## config.mk

```make
export PLATFORM = asap7
export DESIGN_NAME = seg7_disp_arb_flat
export DESIGN_NICKNAME = d
export VERILOG_FILES = /design/src/rtl/seg7_disp_arb_if.sv /design/src/rtl/seg7_disp_arb.sv /design/src/flat_wrapper.sv
export SDC_FILE = /design/constraint.sdc
export NUM_CORES = 1
export LEC_CHECK = 0
export BUFFER_PORTS_ARGS = -buffer_cell BUFx3_ASAP7_75t_R
export CORE_ASPECT_RATIO = 1.2
export CORE_MARGIN = 1
export CORE_UTILIZATION = 35
export CORNER = BC
export CTS_BUF_LIST = BUFx8_ASAP7_75t_R BUFx16f_ASAP7_75t_R
export DETAILED_ROUTE_END_ITERATION = 6
export PLACE_DENSITY = 0.54
export SLEW_MARGIN = 15
export SYNTH_ARGS = -nofsm -noshare
export SYNTH_HDL_FRONTEND = slang
export SYNTH_SLANG_ARGS = --single-unit
```

## constraint.sdc

```tcl
# times in ps, capacitances in fF
create_clock -name clk -period 290 [get_ports clk]
set_input_delay 58 -clock clk [delete_from_list [all_inputs] [get_ports clk]]
set_output_delay 58 -clock clk [all_outputs]
set_load 0.5 [all_outputs]
```

## src/rtl/seg7_disp_arb_if.sv

```systemverilog
// rtl/seg7_disp_arb_if.sv - requester-side bus of the seven-segment display arbiter
//
// Carries both requester ports (port 0 = CPU, port 1 = debug monitor):
//   reqN   : port N requests display ownership
//   wrN    : port N write strobe
//   addrN  : port N register address (0 di, 1 pixels lo, 2 pixels hi, 3 mode)
//   wdataN : port N write data
//   gntN   : port N currently owns the display (driven by the arbiter)
// Modports: master = requester side, slave = arbiter side.

interface seg7_disp_arb_if;
    logic        req0;
    logic        wr0;
    logic [1:0]  addr0;
    logic [31:0] wdata0;
    logic        gnt0;
    logic        req1;
    logic        wr1;
    logic [1:0]  addr1;
    logic [31:0] wdata1;
    logic        gnt1;

    modport master (
        output req0, wr0, addr0, wdata0,
        output req1, wr1, addr1, wdata1,
        input  gnt0, gnt1
    );

    modport slave (
        input  req0, wr0, addr0, wdata0,
        input  req1, wr1, addr1, wdata1,
        output gnt0, gnt1
    );
endinterface

```

## src/rtl/seg7_disp_arb.sv

```systemverilog
// rtl/seg7_disp_arb.sv - round-robin arbiter and register front-end for the 2x4 seven-segment display
//
// Shares the display between port 0 (CPU) and port 1 (debug monitor). The
// granted port writes the di / pixels / mode registers; a hold-time limit
// stops one port from keeping the display while the other is waiting.
//
// Ports:
//   clk    : system clock, rising edge
//   reset  : asynchronous active-low reset
//   bus    : seg7_disp_arb_if.slave, both requester ports and their grants
//   di     : hex digit data to the display
//   pixels : segment bitmaps to the display
//   direct : 1 = display shows pixels, 0 = display decodes di
//
// Parameters:
//   HOLD_MAX  : cycles an owner may keep the grant while the other port waits (0 = unlimited)
//   BLINK_DIV : cycles per blink half-period (blink build only)
//
// Optional feature: define SEG7_DISP_ARB_BLINK_EN to add the mode-register
// blink_en bit and a blink phase that blanks the display every other period.

module seg7_disp_arb #(
    parameter int HOLD_MAX  = 1024,
    parameter int BLINK_DIV = 25000000
) (
    input  logic                clk,
    input  logic                reset,
    seg7_disp_arb_if.slave      bus,
    output logic [31:0]         di,
    output logic [63:0]         pixels,
    output logic                direct
);

    if (HOLD_MAX < 0) begin : g_bad_hold_max
        $error("HOLD_MAX must be >= 0");
    end
    if (BLINK_DIV < 1) begin : g_bad_blink_div
        $error("BLINK_DIV must be >= 1");
    end

    localparam int CW = (HOLD_MAX > 1) ? $clog2(HOLD_MAX) : 1;
    localparam logic [CW-1:0] HOLD_LAST = CW'((HOLD_MAX > 0) ? HOLD_MAX - 1 : 0);

    typedef enum logic [1:0] {
        IDLE = 2'd0,
        OWN0 = 2'd1,
        OWN1 = 2'd2
    } state_t;

    state_t          state;
    state_t          state_nx;
    logic            last_owner;
    logic [CW-1:0]   hold_cnt;
    logic            other_req;
    logic            hold_expired;

    logic            wr_en;
    logic [1:0]      wr_addr;
    logic [31:0]     wr_data;

    logic [31:0]     di_q;
    logic [63:0]     pix_q;
    logic            dir_q;

    // Request of the port that does not currently own the display.
    always_comb begin
        other_req = 1'b0;
        if (state == OWN0) other_req = bus.req1;
        if (state == OWN1) other_req = bus.req0;
    end

    assign hold_expired = (HOLD_MAX != 0) && (hold_cnt == HOLD_LAST);

    always_comb begin
        state_nx = state;
        case (state)
            IDLE: begin
                if (bus.req0 && bus.req1) state_nx = last_owner ? OWN0 : OWN1;
                else if (bus.req0)        state_nx = OWN0;
                else if (bus.req1)        state_nx = OWN1;
            end
            OWN0: begin
                if (!bus.req0)                     state_nx = bus.req1 ? OWN1 : IDLE;
                else if (bus.req1 && hold_expired) state_nx = OWN1;
            end
            OWN1: begin
                if (!bus.req1)                     state_nx = bus.req0 ? OWN0 : IDLE;
                else if (bus.req0 && hold_expired) state_nx = OWN0;
            end
            default: state_nx = IDLE;
        endcase
    end

    always_ff @(posedge clk or negedge reset) begin
        if (!reset) begin
            state      <= IDLE;
            hold_cnt   <= '0;
            last_owner <= 1'b1;
        end else begin
            state <= state_nx;
            if (state_nx != state) begin
                hold_cnt <= '0;
                if (state_nx != IDLE) last_owner <= (state_nx == OWN1);
            end else if (other_req && (hold_cnt != HOLD_LAST)) begin
                hold_cnt <= hold_cnt + 1'b1;
            end
        end
    end

    assign bus.gnt0 = (state == OWN0);
    assign bus.gnt1 = (state == OWN1);

    // Grants are exclusive, so the write path just follows the current owner.
    always_comb begin
        wr_en   = 1'b0;
        wr_addr = bus.addr0;
        wr_data = bus.wdata0;
        if (state == OWN0) begin
            wr_en = bus.wr0;
        end else if (state == OWN1) begin
            wr_en   = bus.wr1;
            wr_addr = bus.addr1;
            wr_data = bus.wdata1;
        end
    end

`ifdef SEG7_DISP_ARB_BLINK_EN
    localparam int BW = (BLINK_DIV > 1) ? $clog2(BLINK_DIV) : 1;
    localparam logic [BW-1:0] BLINK_LAST = BW'(BLINK_DIV - 1);

    logic            blink_en;
    logic [BW-1:0]   blink_cnt;
    logic            phase;
    logic            blank;

    always_ff @(posedge clk or negedge reset) begin
        if (!reset) begin
            di_q     <= '0;
            pix_q    <= '0;
            dir_q    <= 1'b0;
            blink_en <= 1'b0;
        end else if (wr_en) begin
            case (wr_addr)
                2'd0: di_q         <= wr_data;
                2'd1: pix_q[31:0]  <= wr_data;
                2'd2: pix_q[63:32] <= wr_data;
                default: begin
                    dir_q    <= wr_data[0];
                    blink_en <= wr_data[1];
                end
            endcase
        end
    end

    always_ff @(posedge clk or negedge reset) begin
        if (!reset) begin
            blink_cnt <= '0;
            phase     <= 1'b0;
        end else if (blink_cnt == BLINK_LAST) begin
            blink_cnt <= '0;
            phase     <= ~phase;
        end else begin
            blink_cnt <= blink_cnt + 1'b1;
        end
    end

    // Blanking forces pixel mode with every segment dark; stored values are untouched.
    assign blank  = blink_en && phase;
    assign di     = di_q;
    assign direct = dir_q | blank;
    assign pixels = blank ? 64'd0 : pix_q;
`else
    always_ff @(posedge clk or negedge reset) begin
        if (!reset) begin
            di_q  <= '0;
            pix_q <= '0;
            dir_q <= 1'b0;
        end else if (wr_en) begin
            case (wr_addr)
                2'd0:    di_q         <= wr_data;
                2'd1:    pix_q[31:0]  <= wr_data;
                2'd2:    pix_q[63:32] <= wr_data;
                default: dir_q        <= wr_data[0];
            endcase
        end
    end

    assign di     = di_q;
    assign direct = dir_q;
    assign pixels = pix_q;
`endif

endmodule

```

## src/flat_wrapper.sv

```systemverilog
// flat-port wrapper written by rule: the top's interface ports become plain ports
module seg7_disp_arb_flat 
#(
    parameter int HOLD_MAX  = 1024,
    parameter int BLINK_DIV = 25000000
)
  (clk, reset, di, pixels, direct, bus_req0, bus_wr0, bus_addr0, bus_wdata0, bus_req1, bus_wr1, bus_addr1, bus_wdata1, bus_gnt0, bus_gnt1);
  seg7_disp_arb_if bus_i ();
  input  logic clk;
  input  logic reset;
  output logic [31:0] di;
  output logic [63:0] pixels;
  output logic direct;
  input wire logic [$bits(bus_i.req0)-1:0] bus_req0;
  input wire logic [$bits(bus_i.wr0)-1:0] bus_wr0;
  input wire logic [$bits(bus_i.addr0)-1:0] bus_addr0;
  input wire logic [$bits(bus_i.wdata0)-1:0] bus_wdata0;
  input wire logic [$bits(bus_i.req1)-1:0] bus_req1;
  input wire logic [$bits(bus_i.wr1)-1:0] bus_wr1;
  input wire logic [$bits(bus_i.addr1)-1:0] bus_addr1;
  input wire logic [$bits(bus_i.wdata1)-1:0] bus_wdata1;
  output wire logic [$bits(bus_i.gnt0)-1:0] bus_gnt0;
  output wire logic [$bits(bus_i.gnt1)-1:0] bus_gnt1;
  assign bus_i.req0 = bus_req0;
  assign bus_i.wr0 = bus_wr0;
  assign bus_i.addr0 = bus_addr0;
  assign bus_i.wdata0 = bus_wdata0;
  assign bus_i.req1 = bus_req1;
  assign bus_i.wr1 = bus_wr1;
  assign bus_i.addr1 = bus_addr1;
  assign bus_i.wdata1 = bus_wdata1;
  assign bus_gnt0 = bus_i.gnt0;
  assign bus_gnt1 = bus_i.gnt1;
  seg7_disp_arb #(.HOLD_MAX(HOLD_MAX), .BLINK_DIV(BLINK_DIV)) u_core (.clk(clk), .reset(reset), .bus(bus_i), .di(di), .pixels(pixels), .direct(direct));
endmodule
```

==> impl_metrics.tcl, run 1 <==
set metrics [dict create \
    grtUsageTotal 0.0785 \
    cap_violations 0 \
    avgRoutedWirePerCell_um 1.97 \
    wl_m2_um 787 \
    port-buffer-count 172 \
    yosys_warnings 1 \
    power_density_mw_per_mm2 25600 \
    arrival_ps 208 \
    power_frac_comb 0.438 \
    synth-xor-area-share 0 \
    die_x_um 16.1 \
    final_common_cell "BUFx3" \
    period_needed_ps 266 \
    cts_hold_buf 0 \
    setup_violations 0 \
    r2r_cells 6 \
    die_area_um2 304 \
    nets 941 \
    synth-compound-area-share 0.200 \
    final_layout_size_suffix_gt1_frac 0.376 \
    clk_latency_ps 44 \
    r2r_start "u_core.state[1]$_DFF_PN0_" \
    pin_count 173 \
    fmax_mhz 3760 \
    wl_m3_um 942 \
    post-cts-setup-buffers 1 \
    syn_area_um2 83.3 \
    seqCellArea_um2 41.7 \
    grt_max_degree 49 \
    cts_resized 0 \
    clockBufferDepth 2 \
    internal_power_w 0.00189 \
    synthDistinctLibCells 37 \
    crit_fanout 33 \
    numClockSinks 110 \
    ys_ff_latch 110 \
    end_kind "output pin" \
    crit_family "buffers and inverters" \
    p_clk_frac 0.142 \
    r2r_slack_ps 42 \
    synthAdderAreaFrac 0 \
    gp_congestion 0.576 \
    report.final.slew_viol_count 0 \
    synth_flop_cell "DFFASRHQNx1" \
    final-hold-violation-count 0 \
    critical_path_class "reg -> out" \
    slowest_stage "DFFASRHQNx1" \
    cp-startpoint "u_core.state[1]$_DFF_PN0_" \
    critPathBufInv 4 \
    synth.avg_cell_area_um2 0.140 \
    vias 6316 \
    ant_nets 0 \
    antennaDiodeCount 0 \
    worst_pin_slew_ps 131 \
    layout_common_cells "BUFx3, INVx1, DFFASRHQNx1, TIEHIx1, NAND2x1" \
    drt_pre_antenna_iters 4 \
    switching_share 0.314 \
    totalWireLength_mm 1.96 \
    async_reset_ff_frac 1.00 \
    m4_length_um 152 \
    numCtsBuffers 9 \
    crit_chain "INVx1, NAND2x1, BUFx3, INVx1, BUFx3" \
    cts-htree-levels 3 \
    synthCells 593 \
    fill_cells 1261 \
    synth_comb_area_leader "compound AO/OA/AOI/OAI gates" \
    multi_input_area_um2 32.6 \
    post-route-period-util 0.917 \
    dp_hpwl_mm 1.47 \
    grt_first_pass_wirelength_mm 3.09 \
    cts.clk_slew.worst_paths_ps 17 \
    drt-initial-drc-count 125 \
    cts_tree "done" \
    fp.dieH_um 18.9 \
    initial_utilization 0.354 \
    core_area_um2 235 \
    p_switching_w 0.000866 \
    irDropWorstVdd_mv 6.58 \
    routed_via_density 6.34 \
    clockRootBuffer "BUFx8" \
    ys_seq_area_frac 0.501 \
    sequentialPowerShare 0.420 \
    worstSetupStartpointType "flip-flop" \
    grt_pass1_vias 5969 \
    fin_ws_ps 24.1 \
    fin_setup_tns_ps 0 \
    rsz0062_at_grt "false" \
    areaGrowthSynthToFinish_pct 29.1 \
    cp.required_ps 232 \
    slew_headroom 0.591 \
    p_leak_nw 55.3 \
    overflow 0 \
    slowest_delay_ps 44 \
    rows 62 \
    yosys.area_share.simple 0.191 \
    fin_worst_skew_ps 3.26 \
    crit_cells 5 \
    status "complete, no violations" \
    timing.hold.worst.class "in -> async" \
    drc_errors 0 \
    dp_slack_ps 45.2 \
]
==> cell usage after synthesis, types with 3 or more instances <==
cell / n / area (um2)
AND2x2: 4 / 0.350
AND3x1: 41 / 3.59
AND4x1: 3 / 0.306
AO21x1: 41 / 3.59
BUFx12f: 3 / 0.787
BUFx2: 13 / 0.948
BUFx3: 5 / 0.437
BUFx4f: 3 / 0.350
BUFx6f: 10 / 1.46
DFFASRHQNx1: 110 / 41.7
INVx1: 111 / 4.86
NAND2x1: 106 / 9.27
OA211x2: 3 / 0.350
OA21x2: 101 / 10.3
OR2x2: 4 / 0.350
OR3x1: 5 / 0.437
OR4x1: 5 / 0.510
==> worst register-to-register path: stages (launching register included) <==
cell and delay (ps):
DFFASRHQNx1 44, INVx1 26, BUFx3 42, OR3x2 51, AOI21x1 30, AO31x2 23, AND3x1 18
==> path summary, 6_finish.rpt <==
kind	end
min in group clk	u_core.state[1]$_DFF_PN0_
min reg2reg	u_core.pixels[0]$_DFFE_PN0P_
max reg2reg	u_core.hold_cnt[6]$_DFFE_PN0P_
max in group asynchronous	u_core.di[11]$_DFFE_PN0P_
max	bus_gnt1
min	u_core.pixels[8]$_DFFE_PN0P_
==> per-layer routing <==
metal / GRT usage / share of wire
M5: 0.0286 / 0.040
M2: 0.181 / 0.40
M4: 0.0218 / 0.078
M3: 0.154 / 0.48
M6: 0 / 0
M7: 0 / 0
==> flip-flops by register name, summed over array words and instances (netlist names) <==
register / flops
u_core.last_owner: 1
u_core.pixels: 64
u_core.direct: 1
u_core.state: 2
u_core.hold_cnt: 10
u_core.di: 32
==> layout make-up <==
class / count / area share
clock inverters: 7 / 0.0132
well taps: 124 / 0.0336
flip-flops and latches: 110 / 0.388
tie cells: 110 / 0.0448
repair buffers: 188 / 0.156
clock buffers: 9 / 0.0146
multi-input cells: 336 / 0.303
inverters: 112 / 0.0461
==> metrics by stage <==
step           hold WS [ps]  instance area (um2)  total power [W]  std cells   util
2_1_floorplan          32.2                 88.0          0.00187        702      -
3_3_place_gp           48.2                  104          0.00238        979  0.444
3_5_place_dp           47.7                  104          0.00239        979  0.444
4_1_cts                28.7                  107          0.00278        996  0.457
5_1_grt                28.7                  107          0.00287        996  0.457
6_report               25.0                  107          0.00276        996  0.457
==> cells by family (layout without fill, tap and decap cells) <==
| logic type | Yosys count | in the layout |
|---|---|---|
| simple gates | 176 | 176 |
| flops | 110 | 110 |
| other cells | 1 | 110 |
| buf+inv | 146 | 316 |
| compound gates | 160 | 160 |
==> power groups by stage <==
stage,clock network [W],logic (W),registers (W)
finish,0.000391,0.00121,0.00116
global placement,0,0.00121,0.00118
CTS,0.000397,0.00122,0.00116
floorplan,0,0.000720,0.00115
detailed placement,0,0.00121,0.00118
global route,0.000415,0.00127,0.00118
No activity file was read; power rests on OpenSTA's default activity.
==> run 2: changes to the inputs <==
--- a/config.mk
+++ b/config.mk
@@ -5,6 +5,7 @@
 export SDC_FILE = /design/constraint.sdc
 export NUM_CORES = 1
 export LEC_CHECK = 0
+export ABC_CLOCK_PERIOD_IN_PS = 290
 export BUFFER_PORTS_ARGS = -buffer_cell BUFx3_ASAP7_75t_R
 export CORE_ASPECT_RATIO = 1.2
 export CORE_MARGIN = 1
@@ -13,6 +14,7 @@
 export CTS_BUF_LIST = BUFx8_ASAP7_75t_R BUFx16f_ASAP7_75t_R
 export DETAILED_ROUTE_END_ITERATION = 6
 export PLACE_DENSITY = 0.54
+export REMOVE_ABC_BUFFERS = 1
 export SLEW_MARGIN = 15
 export SYNTH_ARGS = -nofsm -noshare
 export SYNTH_HDL_FRONTEND = slang
==> impl_metrics.tcl, run 2 (synthesis results as in run 1) <==
set metrics [dict create \
    slowest_stage "DFFASRHQNx1" \
    cts.clk_slew.worst_paths_ps 17 \
    ant_nets 0 \
    period_needed_ps 275 \
    fin_area_um2 107 \
    grt_max_degree 48 \
    routed_via_density 6.18 \
    cts-htree-levels 3 \
    timing.hold.worst.class "in -> async" \
    slowest_delay_ps 61 \
    areaGrowthSynthToFinish_pct 28.7 \
    vias 6167 \
    arrival_ps 217 \
    crit_chain "BUFx3, NAND2x1, BUFx4f, INVx1, BUFx3" \
    gp_congestion 0.543 \
    fmax_mhz 3640 \
    antennaDiodeCount 0 \
    finalPower_w 0.00274 \
    crit_family "buffers and inverters" \
    numClockSinks 110 \
    totalWireLength_mm 1.93 \
    post-route-period-util 0.949 \
    drt_pre_antenna_iters 3 \
    grtUsageTotal 0.0777 \
    clockBufferDepth 2 \
    overflow 0 \
    power_density_mw_per_mm2 25600 \
    clk_latency_ps 42 \
    critical_path_class "reg -> out" \
    crit_fanout 33 \
    cts_tree "done" \
    rsz0062_at_grt "false" \
    end_kind "output pin" \
    worstSetupStartpointType "flip-flop" \
    pin_count 173 \
    layout_common_cells "BUFx3, INVx1, DFFASRHQNx1, TIEHIx1, NAND2x1" \
    cpMostUsedCell "BUFx3" \
    initial_utilization 0.354 \
    die_x_um 16.1 \
    final_core_util 0.456 \
    clockRootBuffer "BUFx8" \
    fp.dieH_um 18.9 \
    worst_pin_slew_ps 156 \
    rows 62 \
    final_common_cell "BUFx3" \
    die_area_um2 304 \
    critPathBufInv 4 \
    final_layout_size_suffix_gt1_frac 0.376 \
    final-hold-violation-count 0 \
    grt_pass1_vias 5950 \
    core_area_um2 235 \
    drt-initial-drc-count 171 \
    port-buffer-count 172 \
    dp_hpwl_mm 1.44 \
    largest_reg_flops 64 \
    cts_hold_buf 0 \
    avgRoutedWirePerCell_um 1.93 \
    cp.required_ps 232 \
    slew_headroom 0.514 \
    irDropWorstVdd_mv 6.41 \
    numCtsBuffers 9 \
    p_leak_nw 55.5 \
    placedInstanceArea_um2 105 \
    status "complete, no violations" \
    cap_violations 0 \
    fin_worst_skew_ps 3.10 \
    drc_errors 0 \
    grt_first_pass_wirelength_mm 3.09 \
    report.final.slew_viol_count 0 \
    setup_violations 0 \
    nets 943 \
]
## run 2: changes by cell type in the layout (fill, tap and decap cells not counted)
cell and change:
BUFx8 +2, BUFx6f -1, BUFx3 +2, BUFx4f +1, CKINVDCx6p67 -3, INVx5 -2
CKINVDCx5p33 +1, INVx1 +1, INVx3 +1
## run 2: path summary, 6_finish.rpt
path,startpoint,to,slack (ps),cells after the start
max,u_core.state[0]$_DFF_PN0_,bus_gnt1,15,5
min,reset,u_core.pixels[42]$_DFFE_PN0P_,16,1
max reg2reg,u_core.state[1]$_DFF_PN0_,u_core.di[8]$_DFFE_PN0P_,50,7
min reg2reg,u_core.pixels[21]$_DFFE_PN0P_,u_core.pixels[21]$_DFFE_PN0P_,48,2
max in group asynchronous,reset,u_core.pixels[51]$_DFFE_PN0P_,169,2
min in group clk,bus_req0,u_core.state[1]$_DFF_PN0_,34,2
## run 2: layout make-up
type	count	area (um2)
Sequential cell	110	41.7
Tie cell	110	4.81
Tap cell	124	3.62
Timing Repair Buffer	190	16.9
Multi-Input combinational cell	336	32.6
Fill cell	1269	128
Clock inverter	5	0.598
Inverter	112	4.96
Clock buffer	11	1.92
## run 2: power by group
part	switching, W	internal, W
logic	0.000435	0.000770
registers	0.000199	0.000960
clock network	0.000197	0.000181
total	0.000831	0.00191
## run 2: layer usage
metal / routed length, um / track usage / vias to the layer above
M7: 0 / 0 / -
M6: 0 / 0 / 0
M5: 65 / 0.0219 / 0
M4: 157 / 0.0226 / 88
M3: 909 / 0.151 / 351
M2: 799 / 0.186 / 3404
M1: - / - / 2324
## run 2: stage by stage
| step | TNS [ps] | std cells | setup WS, ps | hold WS [ps] |
|---|---|---|---|---|
| after global placement | 0 | 981 | 45.8 | 48.0 |
| after CTS | 0 | 997 | 2.11 | 23.5 |
| after floorplan | -12260 | 668 | -207 | 32.2 |
| after detailed placement | 0 | 981 | 39.1 | 47.6 |
| after global routing | 0 | 998 | 3.77 | 11.9 |
| final | 0 | 998 | 14.9 | 16.3 |
## run 2: repair_timing
| action | CTS | global route |
|---|---|---|
| resized for setup | 2 | 0 |
| setup buffers | 0 | 1 |
| setup endpoints to repair | 1 | 1 |
## run 2: worst reg2reg max path, delay by kind of cell (launching register included)
| kind | cells | stage delay, ps |
|---|---|---|
| DFF | 1 | 47 |
| buffers and inverters | 3 | 73 |
| AOI/OAI and AO/OA | 2 | 45 |
| and+or+nand+nor | 2 | 61 |
